--- src/rtl/uart_receiver_pkg.sv ---
// -----------------------------------------------------------------------------
// uart_receiver_pkg
// Shared definitions for the UART receiver slice: RCSTA bit positions, receive
// FSM state encoding, oversampling constants, the FIFO entry layout and a
// 2-of-3 majority helper.
// No ports (package).
// -----------------------------------------------------------------------------
package uart_receiver_pkg;

  // RCSTA bit positions: {SPEN, RX9, SREN, CREN, ADDEN, FERR, OERR, RX9D}
  localparam int RCSTA_SPEN  = 7;
  localparam int RCSTA_RX9   = 6;
  localparam int RCSTA_SREN  = 5;
  localparam int RCSTA_CREN  = 4;
  localparam int RCSTA_ADDEN = 3;
  localparam int RCSTA_FERR  = 2;
  localparam int RCSTA_OERR  = 1;
  localparam int RCSTA_RX9D  = 0;

  localparam int OVERSAMPLE = 16;

  typedef logic [$clog2(OVERSAMPLE)-1:0] tick_t;

  // Each bit is voted on from three samples around its centre.
  localparam tick_t TICK_S0   = tick_t'(7);
  localparam tick_t TICK_S1   = tick_t'(8);
  localparam tick_t TICK_S2   = tick_t'(9);
  localparam tick_t TICK_LAST = tick_t'(OVERSAMPLE - 1);

  typedef enum logic [2:0] {
    ST_IDLE  = 3'd0,
    ST_START = 3'd1,
    ST_DATA  = 3'd2,
    ST_BIT9  = 3'd3,
    ST_STOP  = 3'd4
  } rx_state_e;

  typedef struct packed {
    logic       ferr;
    logic       bit9;
    logic [7:0] data;
  } rx_entry_t;

  function automatic logic majority3(input logic a, input logic b, input logic c);
    return (a & b) | (a & c) | (b & c);
  endfunction

endpackage

--- src/rtl/uart_receiver_if.sv ---
// -----------------------------------------------------------------------------
// uart_receiver_if
// Groups the serial input, baud strobe and register-bus signals of the UART
// receiver.
//   master : drives UART_RXD, rx_sample_en, reg_data_in, rcsta_reg_wr_en,
//            rcreg_reg_rd_en; observes rcsta_reg_out, rcreg_reg_out, rxif_set_en
//   slave  : the receiver side (mirror of master)
// -----------------------------------------------------------------------------
interface uart_receiver_if;
  logic       UART_RXD;
  logic       rx_sample_en;
  logic [7:0] reg_data_in;
  logic       rcsta_reg_wr_en;
  logic [7:0] rcsta_reg_out;
  logic       rcreg_reg_rd_en;
  logic [7:0] rcreg_reg_out;
  logic       rxif_set_en;

  modport master (
    output UART_RXD, rx_sample_en, reg_data_in, rcsta_reg_wr_en, rcreg_reg_rd_en,
    input  rcsta_reg_out, rcreg_reg_out, rxif_set_en
  );

  modport slave (
    input  UART_RXD, rx_sample_en, reg_data_in, rcsta_reg_wr_en, rcreg_reg_rd_en,
    output rcsta_reg_out, rcreg_reg_out, rxif_set_en
  );
endinterface

--- src/rtl/uart_rx_fifo.sv ---
// -----------------------------------------------------------------------------
// uart_rx_fifo
// Two-entry receive FIFO of {ferr, bit9, data}. Entry 0 is always the head.
// A pop and a push in the same cycle are applied pop-first, so a full FIFO
// that is read while a frame lands does not overrun.
//   clk, rst  : clock, synchronous active-high reset
//   flush_i   : empties the FIFO (takes priority over push/pop)
//   push_i    : write wdata_i
//   pop_i     : discard the head entry (ignored while empty)
//   wdata_i   : entry to push
//   head_o    : head entry (meaningful only while !empty_o)
//   full_o    : two entries held
//   empty_o   : no entries held
//   drop_o    : push arrived with no room; the entry was discarded
// -----------------------------------------------------------------------------
module uart_rx_fifo
  import uart_receiver_pkg::*;
(
  input  logic      clk,
  input  logic      rst,
  input  logic      flush_i,
  input  logic      push_i,
  input  logic      pop_i,
  input  rx_entry_t wdata_i,
  output rx_entry_t head_o,
  output logic      full_o,
  output logic      empty_o,
  output logic      drop_o
);

  rx_entry_t  mem_q [2];
  rx_entry_t  mem_d [2];
  logic [1:0] count_q, count_d;

  // NOTE: every signal written here gets a default first; otherwise a path
  // that skips the assignment makes synthesis infer a latch.
  always_comb begin
    mem_d   = mem_q;
    count_d = count_q;
    drop_o  = 1'b0;
    if (flush_i) begin
      count_d = 2'd0;
    end else begin
      if (pop_i && count_q != 2'd0) begin
        mem_d[0] = mem_q[1];
        count_d  = count_q - 2'd1;
      end
      if (push_i) begin
        if (count_d == 2'd2) begin
          drop_o = 1'b1;
        end else begin
          mem_d[count_d[0]] = wdata_i;
          count_d           = count_d + 2'd1;
        end
      end
    end
  end

  // NOTE: sequential state uses non-blocking assignments so every flop
  // samples pre-edge values regardless of process ordering.
  always_ff @(posedge clk) begin
    if (rst) begin
      count_q <= 2'd0;
    end else begin
      count_q <= count_d;
    end
  end

  // NOTE: the storage is deliberately not reset; count_q alone defines which
  // entries are valid, and unreset storage maps to plain flops/RAM.
  always_ff @(posedge clk) begin
    mem_q <= mem_d;
  end

  assign head_o  = mem_q[0];
  assign full_o  = (count_q == 2'd2);
  assign empty_o = (count_q == 2'd0);

endmodule

--- src/rtl/uart_receiver.sv ---
// -----------------------------------------------------------------------------
// uart_receiver
// 16x-oversampling UART receiver with an RCSTA control/status register, an
// RCREG read port and a two-entry receive FIFO.
//   clk  : system clock
//   rst  : synchronous active-high reset
//   bus  : uart_receiver_if.slave
//            UART_RXD        async serial input, idle high
//            rx_sample_en    16x baud strobe
//            reg_data_in     register write data
//            rcsta_reg_wr_en RCSTA write strobe
//            rcsta_reg_out   {SPEN, RX9, SREN=0, CREN, ADDEN, FERR, OERR, RX9D}
//            rcreg_reg_rd_en RCREG read strobe (pops the FIFO)
//            rcreg_reg_out   data byte at the FIFO head
//            rxif_set_en     high while the FIFO is non-empty
// Optional feature: define UART_RX_ADDEN_EN to enable address detection
// (ADDEN=1 with RX9=1 discards frames whose ninth bit is 0).
// -----------------------------------------------------------------------------
module uart_receiver
  import uart_receiver_pkg::*;
(
  input logic            clk,
  input logic            rst,
  uart_receiver_if.slave bus
);

  // ---------------------------------------------------------------- sync ---
  logic sync1_q, sync2_q, rxd_s;

  // Reset to the idle level so a reset never looks like a start bit.
  always_ff @(posedge clk) begin
    if (rst) begin
      sync1_q <= 1'b1;
      sync2_q <= 1'b1;
    end else begin
      sync1_q <= bus.UART_RXD;
      sync2_q <= sync1_q;
    end
  end

  assign rxd_s = sync2_q;

  // ------------------------------------------------------------- control ---
  logic       spen_q, rx9_q, cren_q, oerr_q, oerr_d, adden;
  logic [7:0] rcreg_last_q;
  logic       cren_fall, abort;

  logic       fifo_push, fifo_full, fifo_empty, fifo_drop;
  rx_entry_t  fifo_head, fifo_wdata;

  // Clearing CREN or holding SPEN low kills any frame in flight.
  assign cren_fall = bus.rcsta_reg_wr_en && cren_q && !bus.reg_data_in[RCSTA_CREN];
  assign abort     = !spen_q || cren_fall;

  always_comb begin
    oerr_d = oerr_q;
    if (abort) begin
      oerr_d = 1'b0;
    end else if (fifo_drop) begin
      oerr_d = 1'b1;
    end
  end

  always_ff @(posedge clk) begin
    if (rst) begin
      spen_q       <= 1'b0;
      rx9_q        <= 1'b0;
      cren_q       <= 1'b0;
      oerr_q       <= 1'b0;
      rcreg_last_q <= 8'h00;
    end else begin
      if (bus.rcsta_reg_wr_en) begin
        spen_q <= bus.reg_data_in[RCSTA_SPEN];
        rx9_q  <= bus.reg_data_in[RCSTA_RX9];
        cren_q <= bus.reg_data_in[RCSTA_CREN];
      end
      oerr_q <= oerr_d;
      // Remembers what RCREG showed so it holds once the FIFO drains.
      if (!fifo_empty) begin
        rcreg_last_q <= fifo_head.data;
      end
    end
  end

`ifdef UART_RX_ADDEN_EN
  logic adden_q;
  always_ff @(posedge clk) begin
    if (rst) begin
      adden_q <= 1'b0;
    end else if (bus.rcsta_reg_wr_en) begin
      adden_q <= bus.reg_data_in[RCSTA_ADDEN];
    end
  end
  assign adden = adden_q;
`else
  assign adden = 1'b0;
`endif

  // ----------------------------------------------------------------- FSM ---
  rx_state_e  state_q, state_d;
  tick_t      tick_q, tick_d;
  logic [2:0] bit_cnt_q, bit_cnt_d;
  logic [1:0] samp_q, samp_d;
  logic [7:0] shift_q, shift_d;
  logic       bit9_q, bit9_d;
  logic       maj, push_frame, addr_reject;

  always_ff @(posedge clk) begin
    if (rst) begin
      state_q   <= ST_IDLE;
      tick_q    <= '0;
      bit_cnt_q <= '0;
      samp_q    <= '0;
      shift_q   <= '0;
      bit9_q    <= 1'b0;
    end else begin
      state_q   <= state_d;
      tick_q    <= tick_d;
      bit_cnt_q <= bit_cnt_d;
      samp_q    <= samp_d;
      shift_q   <= shift_d;
      bit9_q    <= bit9_d;
    end
  end

  // Vote uses the two stored samples plus the live one at TICK_S2.
  assign maj = majority3(samp_q[0], samp_q[1], rxd_s);

  always_comb begin
    state_d    = state_q;
    tick_d     = tick_q;
    bit_cnt_d  = bit_cnt_q;
    samp_d     = samp_q;
    shift_d    = shift_q;
    bit9_d     = bit9_q;
    push_frame = 1'b0;

    if (abort) begin
      state_d   = ST_IDLE;
      tick_d    = '0;
      bit_cnt_d = '0;
    end else if (bus.rx_sample_en) begin
      if (state_q != ST_IDLE) begin
        tick_d = tick_q + tick_t'(1);
        if (tick_q == TICK_S0) samp_d[0] = rxd_s;
        if (tick_q == TICK_S1) samp_d[1] = rxd_s;
      end

      unique case (state_q)
        ST_IDLE: begin
          // The detecting sample is tick 0 of the start bit.
          if (!rxd_s && cren_q && !oerr_q) begin
            state_d   = ST_START;
            tick_d    = tick_t'(1);
            bit_cnt_d = '0;
            bit9_d    = 1'b0;
          end
        end
        ST_START: begin
          if (tick_q == TICK_S2 && maj) begin
            state_d = ST_IDLE;
            tick_d  = '0;
          end else if (tick_q == TICK_LAST) begin
            state_d = ST_DATA;
          end
        end
        ST_DATA: begin
          if (tick_q == TICK_S2) shift_d = {maj, shift_q[7:1]};
          if (tick_q == TICK_LAST) begin
            bit_cnt_d = bit_cnt_q + 3'd1;
            if (bit_cnt_q == 3'd7) state_d = rx9_q ? ST_BIT9 : ST_STOP;
          end
        end
        ST_BIT9: begin
          if (tick_q == TICK_S2) bit9_d = maj;
          if (tick_q == TICK_LAST) state_d = ST_STOP;
        end
        ST_STOP: begin
          if (tick_q == TICK_S2) begin
            push_frame = 1'b1;
            state_d    = ST_IDLE;
            tick_d     = '0;
          end
        end
        default: state_d = ST_IDLE;
      endcase
    end
  end

`ifdef UART_RX_ADDEN_EN
  assign addr_reject = adden && rx9_q && !bit9_q;
`else
  assign addr_reject = 1'b0;
`endif

  assign fifo_push  = push_frame && !addr_reject;
  assign fifo_wdata = '{ferr: ~maj, bit9: rx9_q & bit9_q, data: shift_q};

  uart_rx_fifo u_fifo (
    .clk     (clk),
    .rst     (rst),
    .flush_i (!spen_q),
    .push_i  (fifo_push),
    .pop_i   (bus.rcreg_reg_rd_en),
    .wdata_i (fifo_wdata),
    .head_o  (fifo_head),
    .full_o  (fifo_full),
    .empty_o (fifo_empty),
    .drop_o  (fifo_drop)
  );

  // ------------------------------------------------------------- outputs ---
  logic [7:0] rcsta;

  always_comb begin
    rcsta              = '0;
    rcsta[RCSTA_SPEN]  = spen_q;
    rcsta[RCSTA_RX9]   = rx9_q;
    rcsta[RCSTA_SREN]  = 1'b0;
    rcsta[RCSTA_CREN]  = cren_q;
    rcsta[RCSTA_ADDEN] = adden;
    rcsta[RCSTA_FERR]  = !fifo_empty && fifo_head.ferr;
    rcsta[RCSTA_OERR]  = oerr_q;
    rcsta[RCSTA_RX9D]  = !fifo_empty && fifo_head.bit9;
  end

  assign bus.rcsta_reg_out = rcsta;
  assign bus.rcreg_reg_out = fifo_empty ? rcreg_last_q : fifo_head.data;
  assign bus.rxif_set_en   = !fifo_empty;

  // Only used to document FIFO state; keeps the full flag observable.
  logic unused_full;
  assign unused_full = fifo_full;

endmodule

--- src/flat_wrapper.sv ---
// flat-port wrapper written by rule: the top's interface ports become plain ports
module uart_receiver_flat import uart_receiver_pkg::*;
  (clk, rst, bus_UART_RXD, bus_rx_sample_en, bus_reg_data_in, bus_rcsta_reg_wr_en, bus_rcreg_reg_rd_en, bus_rcsta_reg_out, bus_rcreg_reg_out, bus_rxif_set_en);
  uart_receiver_if bus_i ();
  input logic clk;
  input logic rst;
  input wire logic [$bits(bus_i.UART_RXD)-1:0] bus_UART_RXD;
  input wire logic [$bits(bus_i.rx_sample_en)-1:0] bus_rx_sample_en;
  input wire logic [$bits(bus_i.reg_data_in)-1:0] bus_reg_data_in;
  input wire logic [$bits(bus_i.rcsta_reg_wr_en)-1:0] bus_rcsta_reg_wr_en;
  input wire logic [$bits(bus_i.rcreg_reg_rd_en)-1:0] bus_rcreg_reg_rd_en;
  output wire logic [$bits(bus_i.rcsta_reg_out)-1:0] bus_rcsta_reg_out;
  output wire logic [$bits(bus_i.rcreg_reg_out)-1:0] bus_rcreg_reg_out;
  output wire logic [$bits(bus_i.rxif_set_en)-1:0] bus_rxif_set_en;
  assign bus_i.UART_RXD = bus_UART_RXD;
  assign bus_i.rx_sample_en = bus_rx_sample_en;
  assign bus_i.reg_data_in = bus_reg_data_in;
  assign bus_i.rcsta_reg_wr_en = bus_rcsta_reg_wr_en;
  assign bus_i.rcreg_reg_rd_en = bus_rcreg_reg_rd_en;
  assign bus_rcsta_reg_out = bus_i.rcsta_reg_out;
  assign bus_rcreg_reg_out = bus_i.rcreg_reg_out;
  assign bus_rxif_set_en = bus_i.rxif_set_en;
  uart_receiver u_core (.clk(clk), .rst(rst), .bus(bus_i));
endmodule
--- config.mk ---
export PLATFORM = ihp-sg13g2
export DESIGN_NAME = uart_receiver_flat
export DESIGN_NICKNAME = d
export VERILOG_FILES = /design/src/rtl/uart_receiver_pkg.sv /design/src/rtl/uart_receiver_if.sv /design/src/rtl/uart_rx_fifo.sv /design/src/rtl/uart_receiver.sv /design/src/flat_wrapper.sv
export SDC_FILE = /design/constraint.sdc
export NUM_CORES = 1
export LEC_CHECK = 0
export BUFFER_PORTS_ARGS = -buffer_cell sg13g2_buf_2
export CAP_MARGIN = 30
export CORE_ASPECT_RATIO = 0.6
export CORE_MARGIN = 25
export CORE_UTILIZATION = 33
export CTS_CLUSTER_SIZE = 6
export DETAILED_ROUTE_END_ITERATION = 8
export PLACE_DENSITY = 0.52
export SLEW_MARGIN = 20
export SYNTH_ARGS = -nofsm -noshare
export SYNTH_HDL_FRONTEND = slang
export SYNTH_SLANG_ARGS = --single-unit
--- constraint.sdc ---
create_clock -name clk -period 1 [get_ports clk]
set_input_delay 0.1 -clock clk [delete_from_list [all_inputs] [get_ports clk]]
set_output_delay 0.1 -clock clk [all_outputs]
set_load 0.1 [all_outputs]
* Word-level counts from Yosys, hierarchy flattened
Index checks and enable logic that the tools add are counted.
Cells by class: $lt $le $gt $ge 2, reduce and logical (&&, ||, !) cells 30, add/subtract/negate cells 4, eq/ne operators 17, bitwise operators 11, muxes and demuxes 39
Operators by type and width (number):
- $mux W20 | 2
- $mux W10 | 3
- $mux W3 | 10
- $bwmux W20 | 1
- $mux W4 | 4
- $reduce_and A4 Y1 | 4
- $pmux W3 S5 | 1
- $eq A4 B4 Y1 const B | 3
- $ne A2 B1 Y1 const B | 6
- $pmux W4 S3 | 1
- $demux W10 S1 | 1
- $logic_and A1 B1 Y1 | 9
- $mux W1 | 9
- $mux W2 | 4
- $mux W8 | 1
- $reduce_and A7 Y1 | 1
- $eq A3 B2 Y1 const B | 2
- $eq A3 B3 Y1 const B | 2
- $pmux W3 S2 | 1
- $reduce_bool A2 Y1 | 3
- $logic_not A1 Y1 | 5
- $reduce_and A5 Y1 | 1
- $add A4 B1 Y4 const B | 1
- $and A1 B1 Y1 | 4
- other kinds (19) | 24
Storage, ports and cells: output and inout bits 17, logic and storage cells 124, bits of input ports 14, flip-flop bits (word level) 57

* Longest topological paths before layout
Gate-level depths: netlist of the first run.
depth after elaboration 12, depth in mapped cells 7, mapped depth without buffers 5

* Hierarchy
Synthesis of the first run repeated with hierarchy kept, for this count alone.
Second synthesis, totals: cell total of the unflattened synthesis 330, area total of the unflattened synthesis 5528.4 um^2
By module, submodules not included:
- uart_receiver | cells each 216, sequential area each 1714.6 um^2, times used 1, area each 3441.9 um^2
- uart_rx_fifo | cells each 114, sequential area each 1077.8 um^2, times used 1, area each 2086.5 um^2

* Worst setup path before layout of the first run
OpenSTA, ideal clock, no wires.
path type flip-flop to flip-flop, start reg u_core.u_fifo.count_q[1], end reg u_core.u_fifo.mem_q, in the netlist u_core.u_fifo.head_o[9], clock period less this slack 1.400 ns, setup slack -0.400 ns, arrival time 1.278 ns, path buffers 1, library setup time 0.122 ns, cell stages (with the launch flop) 7, data required time 0.878 ns, cell sequence dfrbpq_1 -> nor2_1 -> inv_1 -> and3_1 -> buf_1 -> mux2_1 -> mux2_1
On the way: word-level cells in the longest chain between the ends 12, elaborated cells on any way between the ends 17, those cells by class 1 x add/sub; 2 x order compare; 1 x eq/ne; 9 x mux; 1 x bitwise; 3 x reduce/logical
RTL lines:
- start, declared | line uart_rx_fifo.sv:33 | logic [1:0] count_q, count_d;
- start signal, assigned | line uart_rx_fifo.sv:65 | count_q <= count_d;
- $reduce_bool A2 Y1 | line uart_rx_fifo.sv:44 | if (pop_i && count_q != 2'd0) begin
- $logic_and A1 B1 Y1 | line uart_rx_fifo.sv:44
- $mux W2 | line uart_rx_fifo.sv:44
- $mux W2 | line uart_rx_fifo.sv:41 | if (flush_i) begin
- $not A1 Y2 (not written as such) | line uart_rx_fifo.sv:52 | mem_d[count_d[0]] = wdata_i;
- $ge A2 B2 Y1 (not written as such) or $lt A2 B1 Y1 (tied branches) | line uart_rx_fifo.sv:52
- $logic_and A1 B1 Y1 (not written as such) | line uart_rx_fifo.sv:52
- $mux W10 (not written as such) | line uart_rx_fifo.sv:52
- $demux W10 S1 | line uart_rx_fifo.sv:52
- $bwmux W20 | line uart_rx_fifo.sv:52
- $mux W20 | line uart_rx_fifo.sv:49 | if (count_d == 2'd2) begin
- $mux W20 * | line uart_rx_fifo.sv:48 | if (push_i) begin
- end signal, assigned | line uart_rx_fifo.sv:72 | mem_q <= mem_d;
- end, declared | line uart_rx_fifo.sv:31 | rx_entry_t mem_q [2];
Mark *: on every way between the ends. The rest lies on a longest branch, timed or not. The select of a mux whose other input is x is not followed. A chain may end at the register's enable or synchronous reset.

* Final worst setup path of the first run
start reg u_core.u_fifo.count_q[0], end out bus_rcreg_reg_out[7]
On the way: word-level cells in the longest chain between the ends 2
RTL lines:
- $logic_not A2 Y1 | line uart_rx_fifo.sv:77 | assign empty_o = (count_q == 2'd0);
- $mux W8
- end, declared | line flat_wrapper.sv:13 | output wire logic [$bits(bus_i.rcreg_reg_out)-1:0] bus_rcreg_reg_out;
Every way passes these cells.

==> results of run 1 <==
-- power by group --
group / internal, W / total [W] / switching [W]
sequential: 0.00309 / 0.00310 / 0.00000668
combinational: 0.0000480 / 0.000155 / 0.000107
clock: 0.00250 / 0.00343 / 0.000935
total: 0.00564 / 0.00669 / 0.00105
-- routing by layer --
metal	up-vias	GRT usage, %	share of wire [%]
Metal1	1351	-	-
Metal2	1059	10.22	48
Metal3	22	9.171	51
Metal4	0	0	0.82
Metal5	-	0	0
-- final timing paths --
check                          to  slack [ps]                     start
min reg2reg          u_core.rxd_s         280            u_core.sync1_q
max reg2reg         u_core.oerr_q         -90          u_core.tick_q[2]
max          bus_rcreg_reg_out[7]        -140  u_core.u_fifo.count_q[0]
min                 u_core.cren_q          60        bus_reg_data_in[4]
-- cell usage after synthesis (2+ instances only) --
master and n:
a21oi_1 15, a221oi_1 2, a22oi_1 2, and2_1 6, and4_1 2, buf_1 12, buf_2 2, buf_4 2
buf_8 2, dfrbpq_1 57, inv_1 8, mux2_1 53, nand2_1 11, nand2b_1 8, nand2b_2 2, nand3_1 16
nand3b_1 3, nand4_1 5, nor2_1 16, nor2b_1 28, nor3_1 8, nor4_1 2, o21ai_1 8, or2_1 3
or4_1 2
-- cell families after synthesis --
| kind of cell | count (synthesis) |
|---|---|
| flops | 57 |
| other cells | 2 |
| xor+xnor | 1 |
| buf+inv | 26 |
| mux | 53 |
| compound gates | 28 |
| simple gates | 117 |
-- area by class of cell --
class / count / area [um^2] / share of cell area [%]
Inverter: 8 / 48.99 / 0.5985
Tie cell: 59 / 428.2 / 5.232
Clock buffer: 25 / 807.4 / 9.865
Timing Repair Buffer: 123 / 1519 / 18.55
Sequential cell: 57 / 2814 / 34.38
Multi-Input combinational cell: 199 / 2529 / 30.90
Clock inverter: 7 / 38.10 / 0.4655
-- state kept, by name, indices dropped and copies added (netlist names), 2 cells and up --
signal                 cells
u_core.bit_cnt_q           3
u_core.rcreg_last_q        8
u_core.samp_q              2
u_core.shift_q             8
u_core.state_q             3
u_core.tick_q              4
u_core.u_fifo.count_q      2
u_core.u_fifo.head_o      10
u_core.u_fifo.mem_q       10
-- worst reg2reg max path: cells and delay by family (launching register included) --
| family | cells | stage delay [ps] |
|---|---|---|
| AOI/OAI and AO/OA | 1 | 70 |
| and+or+nand+nor | 4 | 580 |
| DFF | 1 | 190 |
| buffers and inverters | 1 | 120 |
-- cell usage in the layout (no fill, tap or decap), types with 4 or more instances in the layout --
cell / synthesis / routed
nor2b_1: 28 / 19
nor2_2: 1 / 9
nor3_2: 0 / 8
buf_2: 2 / 27
buf_8: 2 / 11
a21oi_2: 0 / 8
nand2b_1: 8 / 8
o21ai_1: 8 / 8
mux2_1: 53 / 45
mux2_2: 0 / 8
nor2_1: 16 / 8
tiehi: 1 / 57
buf_4: 2 / 6
inv_1: 8 / 14
dfrbpq_2: 0 / 12
nand2_1: 11 / 7
nand3_1: 16 / 16
nor2b_2: 1 / 10
nand2_2: 0 / 4
dfrbpq_1: 57 / 45
buf_1: 12 / 76
buf_16: 0 / 25
and2_1: 6 / 5
nand4_1: 5 / 5
a21oi_1: 15 / 7
-- what timing repair did --
item                                    in CTS  in global routing
endpoints found under the setup margin      57                 55
pin swaps                                   17                 24
hold buffers                                 3                  0
endpoints found under the hold margin        3                  0
gates resized for setup                     41                 38
setup buffers                               14                 16
-- stage by stage --
step	hold WS, ps	setup slack, ps	area, um^2	TNS (ps)
after global placement	265.8	-81.54	6717	-1906
after detailed placement	268.4	-96.07	6717	-2322
final	60.94	-143.8	8185	-2506
after floorplan	202.6	-108.7	5851	-1004
after global routing	67.00	-216.6	8185	-5973
after CTS	41.24	-162.3	7923	-2906
==> results_dict.tcl, run 1 <==
set metrics [dict create \
    status "finished, violations left" \
    violations "fanout limit, setup timing" \
    wl_per_cell_um 22.70 \
    fin_crit_sh_pct 114.4 \
    die_y_um 148.8 \
    antenna_cells 0 \
    numClockSinks 57 \
    p_total_w 0.006691 \
    syn-mean-instance-area_um2 18.89 \
    ys_warn_count 1 \
    yosys.area_share.simple_pct 20.22 \
    fmax_mhz 874.3 \
    synth_compound_area_share_pct 5.071 \
    cp.arrival_ps 1040 \
    ant_nets 0 \
    fin_ws_ps -143.8 \
    holdPathStages 4 \
    wirelength_um 10850 \
    route.detailed.drc 0 \
    cp_top_family "buffers and inverters" \
    crit_path_max_incr_delay_ps 200 \
    synth_seq_cells 57 \
    cap_violations 0 \
    place_inst 417 \
    cp_data_required_time_ps 900 \
    start_util_pct 34.58 \
    finalNonFillerCells 478 \
    via_per_inst 5.088 \
    drive_gt1_share_pct 28.24 \
    netlist_instances 284 \
    die_x_um 214.6 \
    clock_skew_ps 6.180 \
    clkSlewWorstSetupHoldPaths_ps 30 \
    fin_nets 479 \
    grt_max_degree 17 \
    worst_pin_slew_ps 220.0 \
    wl_metal2_um 5190 \
    maxSlewViolCount 0 \
    endpoint_kind "output port" \
    grt_pass1_wl_um 17080 \
    area_growth_pct 52.55 \
    synth_area_um2 5365 \
    wl_metal3_um 5571 \
    synth.area.mux_share_pct 17.92 \
    first_pass_iters 4 \
    crit_type "reg -> out" \
    grt_setup_unrepaired "true" \
    drv_fanout 1 \
    drt_iter0_drc 156 \
    nFillCells 867 \
    yosys-top-cells-area "dfrbpq_1 (52%), mux2_1 (18%), nor2b_1 (4.7%)" \
    min_path_type "in -> reg" \
    synth_ff_type "dfrbpq_1" \
    peakVddDrop_v 0.009508 \
    gp_congestion 0.4922 \
    crit_chain "nor2_2 > buf_8 > buf_1 > mux2_2 > buf_16" \
    die_area_um2 31930 \
    port_buffers 23 \
    yosysTopAreaCell "dfrbpq_1" \
    io_pins 31 \
    setup_viol 51 \
    synth_top_area_share_pct 52.05 \
    leakage_nw 523.7 \
    synth_cell_types 34 \
    r2r_cells 6 \
    synth_xor_area_share_pct 0.2705 \
    coreArea_um2 15510 \
    final-hold-violation-count 0 \
    clockRootBuffer "buf_8" \
    ys_seq_area_share_pct 52.05 \
    grt-ovfl-total 0 \
    clk_latency_ps 290 \
    final_core_util_pct 52.76 \
    crit_cells 5 \
    grt_use_total_pct 4.834 \
    fin_crit_ps 1144 \
    synth_comb_area_leader "simple AND/OR/NAND/NOR gates" \
    clk_path_buf_depth 2 \
    worst_path_max_delay_cell "mux2_2" \
    h-tree-depth 4 \
    critPathBufInv 3 \
    start_kind "flip-flop" \
    cts_tree "done" \
    numCtsBuffers 17 \
    via_count 2432 \
    crit_fanout 6 \
    slew_headroom_pct 91.23 \
    dp_hpwl_um 7917 \
    taps 0 \
    p_per_area_nw_per_um2 817.5 \
    rows 25 \
    wl_metal4_um 89 \
    antenna_found_initial 0 \
    grt_pass1_vias 2640 \
]
Power figures use the tool's default switching activity.
==> run 2: changes to the inputs <==
- clock period: 1 -> 0.96 ns (I/O delays scaled with it)
==> run 2 against run 1 <==
Effect of this change: the flow still finishes with violations (fanout limit, setup timing); via count is 3.1% higher; utilization up 0.95 points; worst setup slack lost 28 ps; clock-buffer cell count fell by 2; critical endpoint unchanged.
==> results_dict.tcl, run 2 (same netlist as run 1, synthesis figures left out) <==
set metrics [dict create \
    min_path_type "in -> reg" \
    wirelength_um 11510 \
    place_inst 417 \
    fin_nets 490 \
    area_growth_pct 55.29 \
    io_pins 31 \
    slew_headroom_pct 91.18 \
    taps 0 \
    start_util_pct 34.58 \
    wl_metal4_um 181 \
    cp.arrival_ps 1040 \
    fmax_mhz 883.3 \
    fin_ws_ps -172.1 \
    cap_violations 0 \
    wl_per_cell_um 23.63 \
    finalNonFillerCells 487 \
    peakVddDrop_v 0.02028 \
    place_ws_ps -141.0 \
    worst_pin_slew_ps 221.1 \
    antenna_cells 0 \
    final-hold-violation-count 0 \
    start_kind "flip-flop" \
    violations "fanout limit, setup timing" \
    clk_path_buf_depth 2 \
    grt_setup_unrepaired "true" \
    layout_common_cells "buf_1 (79), tiehi (57), dfrbpq_1 (46)" \
    port_buffers 23 \
    via_per_inst 5.148 \
    fin_crit_ps 1132 \
    crit_fanout 4 \
    grt_pass1_vias 2707 \
    clockRootBuffer "buf_8" \
    wl_metal3_um 5563 \
    clkSlewWorstSetupHoldPaths_ps 30 \
    wl_metal2_um 5763 \
    endpoint_kind "output port" \
    status "finished, violations left" \
    drt_iter0_drc 128 \
    tns_ps -6390 \
    p_per_area_nw_per_um2 835.6 \
    layout_commonest_cell "buf_1" \
    grt_pass1_wl_um 17360 \
    grt_use_total_pct 4.972 \
    numClockSinks 57 \
    fin_crit_sh_pct 117.9 \
    r2r_cells 7 \
    rows 25 \
    clk_latency_ps 300 \
    drive_gt1_share_pct 28.54 \
    via_count 2507 \
    first_pass_iters 4 \
    route.detailed.drc 0 \
    setup_viol 54 \
    drv_fanout 1 \
    clock_skew_ps 12.57 \
    numCtsBuffers 17 \
    h-tree-depth 4 \
    dp_hpwl_um 8146 \
    grt_max_degree 17 \
    die_x_um 214.6 \
    ant_nets 0 \
    cp_data_required_time_ps 860 \
    maxSlewViolCount 0 \
    whs_ps 64.87 \
    leakage_nw 521.9 \
    coreArea_um2 15510 \
    holdPathStages 3 \
    die_y_um 148.8 \
    cts_tree "done" \
    die_area_um2 31930 \
    antenna_found_initial 0 \
    gp_congestion 0.4857 \
    crit_type "reg -> out" \
    grt-ovfl-total 0 \
]
run 2: power breakdown:
part           total (W)  switching, W  internal, W
Sequential       0.00323    0.00000628      0.00322
Clock            0.00356      0.000980      0.00258
Combinational   0.000170      0.000115    0.0000555
run 2: cell type report:
cell class                      instances  area, um^2
Clock buffer                           23       792.9
Clock inverter                          7       38.10
Fill cell                             844        7181
Inverter                                8       48.99
Multi-Input combinational cell        199        2540
Sequential cell                        57        2812
Tie cell                               59       428.2
Timing Repair Buffer                  134        1671
run 2: layer usage:
layer	share of wire (%)	up-vias	track usage [%]
Metal2	50	1094	10.98
Metal5	0	-	0
Metal1	-	1370	-
Metal4	1.6	0	0.06993
Metal3	48	43	9.019
run 2: worst max-delay path, stage by stage, from the launching register on:
cell	delay, ps
dfrbpq_2	190
nor2_2	70
buf_8	90
buf_2	80
mux2_2	200
buf_16	100
run 2: worst paths after layout:
check,from,to,slack [ps]
max,u_core.u_fifo.count_q[0],bus_rcreg_reg_out[7],-170
min reg2reg,u_core.sync1_q,u_core.rxd_s,290
max reg2reg,u_core.u_fifo.count_q[0],u_core.u_fifo.mem_q[6],-160
min,rst,u_core.rcreg_last_q[6],60
run 2: stage by stage:
step / instance area [um^2] / util [%] / total power [W]
after floorplan: 5879 / - / 0.003346
after global placement: 6779 / 43.70 / 0.003394
after detailed placement: 6779 / 43.70 / 0.003395
after CTS: 8009 / 51.63 / 0.006993
after global routing: 8332 / 53.71 / 0.007166
final: 8332 / 53.71 / 0.006962
run 2: what timing repair did:
action / CTS / global route
pin swaps: 15 / 26
hold buffers: 4 / 0
hold endpoints to repair: 4 / 0
gates resized for setup: 31 / 46
setup endpoints to repair: 59 / 58
setup buffers: 22 / 16
==> run 3: changes to the inputs <==
- BUFFER_PORTS_ARGS: -buffer_cell sg13g2_buf_2 -> default
- CELL_PAD_IN_SITES_DETAIL_PLACEMENT: default -> 0
- CELL_PAD_IN_SITES_GLOBAL_PLACEMENT: default -> 2
- DONT_BUFFER_PORTS: default -> 1
- PLACE_DENSITY: 0.52 -> 0.67
==> run 3 against run 2 <==
Effect of this change: the run still ends with fanout limit, setup timing unresolved; hold slack got worse by 29 ps; critical path depth increased by 1; combinational power decreased by 8%; sequential power about the same; clock skew decreased by 6.7 ps; clock-buffer cell count unchanged; worst setup slack got worse by 15 ps; die area unchanged; highest routed layer unchanged.
==> results_dict.tcl, run 3 (same netlist as run 1, synthesis figures left out) <==
set metrics [dict create \
    status "finished, violations left" \
    violations "fanout limit, setup timing" \
    fin_crit_ps 1147 \
    cp_data_required_time_ps 1140 \
    grt_use_total_pct 5.058 \
    via_per_inst 5.134 \
    p_per_area_nw_per_um2 858.6 \
    nFillCells 875 \
    dp_hpwl_um 7892 \
    io_pins 31 \
    worst_pin_slew_ps 230.1 \
    grt_pass1_wl_um 17350 \
    crit_type "reg -> reg" \
    die_x_um 214.6 \
    clk_latency_ps 290 \
    ff_latch_area_um2 2814 \
    start_kind "flip-flop" \
    cp-startpoint "u_core.tick_q[2]" \
    min_path_type "in -> reg" \
    die_area_um2 31930 \
    area_growth_pct 50.93 \
    coreArea_um2 15510 \
    post-route-cell-area_um2 8098 \
    route.detailed.drc 0 \
    start_util_pct 34.58 \
    grt_pass1_vias 2566 \
    maxSlewViolCount 0 \
    fin_nets 472 \
    grt_setup_unrepaired "true" \
    r2r-start "u_core.tick_q[2]" \
    taps 0 \
    clk_path_buf_depth 2 \
    multi_input_area_um2 2529 \
    h-tree-depth 4 \
    first_pass_iters 4 \
    clock_skew_ps 5.831 \
    peakVddDrop_v 0.004057 \
    p_total_w 0.006953 \
    rows 25 \
    antenna_found_initial 0 \
    setup_viol 54 \
    drive_gt1_share_pct 27.72 \
    fin_ws_ps -187.4 \
    final-hold-violation-count 0 \
    final_core_util_pct 52.20 \
    wirelength_um 11500 \
    cp.arrival_ps 1320 \
    antenna_cells 0 \
    crit_path_max_incr_delay_ps 190 \
    finalNonFillerCells 469 \
    layout_commonest_cell "buf_1" \
    worst_path_max_delay_cell "dfrbpq_2" \
    slew_headroom_pct 90.82 \
    numClockSinks 57 \
    die_y_um 148.8 \
    place_inst 409 \
    grt-ovfl-total 0 \
    crit_fanout 5 \
    drv_fanout 1 \
    place_area_um2 6528 \
    port_buffers 0 \
    clkSlewWorstSetupHoldPaths_ps 30 \
    place_ws_ps -179.2 \
    fmax_mhz 871.5 \
    ant_nets 0 \
    endpoint_kind "flip-flop" \
    cap_violations 0 \
    cts_tree "done" \
    drt_iter0_drc 123 \
    numCtsBuffers 17 \
    hold_start "bus_rx_sample_en" \
    leakage_nw 527.3 \
    crit_chain "nand2b_2 > buf_2 > o21ai_1 > a21oi_2 > nor3_2 > mux2_1" \
    layout_common_cells "buf_1 (66), tiehi (57), mux2_1 (45), dfrbpq_1 (45)" \
    via_count 2408 \
    fin_crit_sh_pct 119.5 \
    clockRootBuffer "buf_8" \
    grt_max_degree 26 \
    wl_per_cell_um 24.52 \
    gp_congestion 0.4858 \
]
==> run 3: cell types whose count changed in the layout (fill, tap and decap cells not counted), moves of 4 or more <==
cell           change
buf_8              +7
buf_16             -6
dlygate4sd3_1      +4
buf_1             -13
buf_2             -10
==> run 3: metal layers <==
metal | global-route usage [%] | routed length (um)
Metal5 | 0 | 0
Metal4 | 0 | 55
Metal3 | 9.682 | 5975
Metal2 | 10.59 | 5472
==> run 3: timing repair <==
action                                 in CTS  in global routing
setup buffers                              12                  8
endpoints found under the hold margin      25                  0
pin swaps                                  16                 24
cloned                                      0                  0
resized for setup                          40                 39
setup endpoints to repair                  62                 59
hold buffers                                8                  0
==> run 3: cell type report <==
| class | count | area share [%] |
|---|---|---|
| flip-flops and latches | 57 | 34.75 |
| clock buffers | 23 | 9.792 |
| repair buffers | 116 | 17.84 |
| multi-input cells | 199 | 31.23 |
| inverters | 8 | 0.6274 |
| clock inverters | 7 | 0.4705 |
| tie cells | 59 | 5.288 |
==> run 3: worst max-delay path: cells and delay by family (launching register included) <==
| family | cells | cell delay (ps) |
|---|---|---|
| buffers and inverters | 1 | 110 |
| DFF | 1 | 190 |
| muxes | 1 | 180 |
| and+or+nand+nor | 2 | 240 |
| AOI/OAI and AO/OA | 2 | 310 |
==> run 3: path summary, 6_finish.rpt <==
kind	end	slack, ps	cells past startpoint
hold / removal	u_core.tick_q[3]	40	4
setup reg to reg	u_core.state_q[1]	-190	6
setup / recovery	u_core.state_q[1]	-190	6
hold reg to reg	u_core.rxd_s	280	1
==> run 3: report_power, final <==
group / internal (W) / total (W) / switching [W]
clock: 0.00258 / 0.00357 / 0.000986
sequential: 0.00322 / 0.00323 / 0.00000630
combinational: 0.0000511 / 0.000156 / 0.000105
==> run 3: per-stage QoR <==
step	setup TNS (ps)	hold slack (ps)
detailed placement	-4766	169.7
CTS	-6418	21.90
global route	-9741	43.32
floorplan	-1966	198.6
finish	-6270	35.72
global placement	-4092	166.6
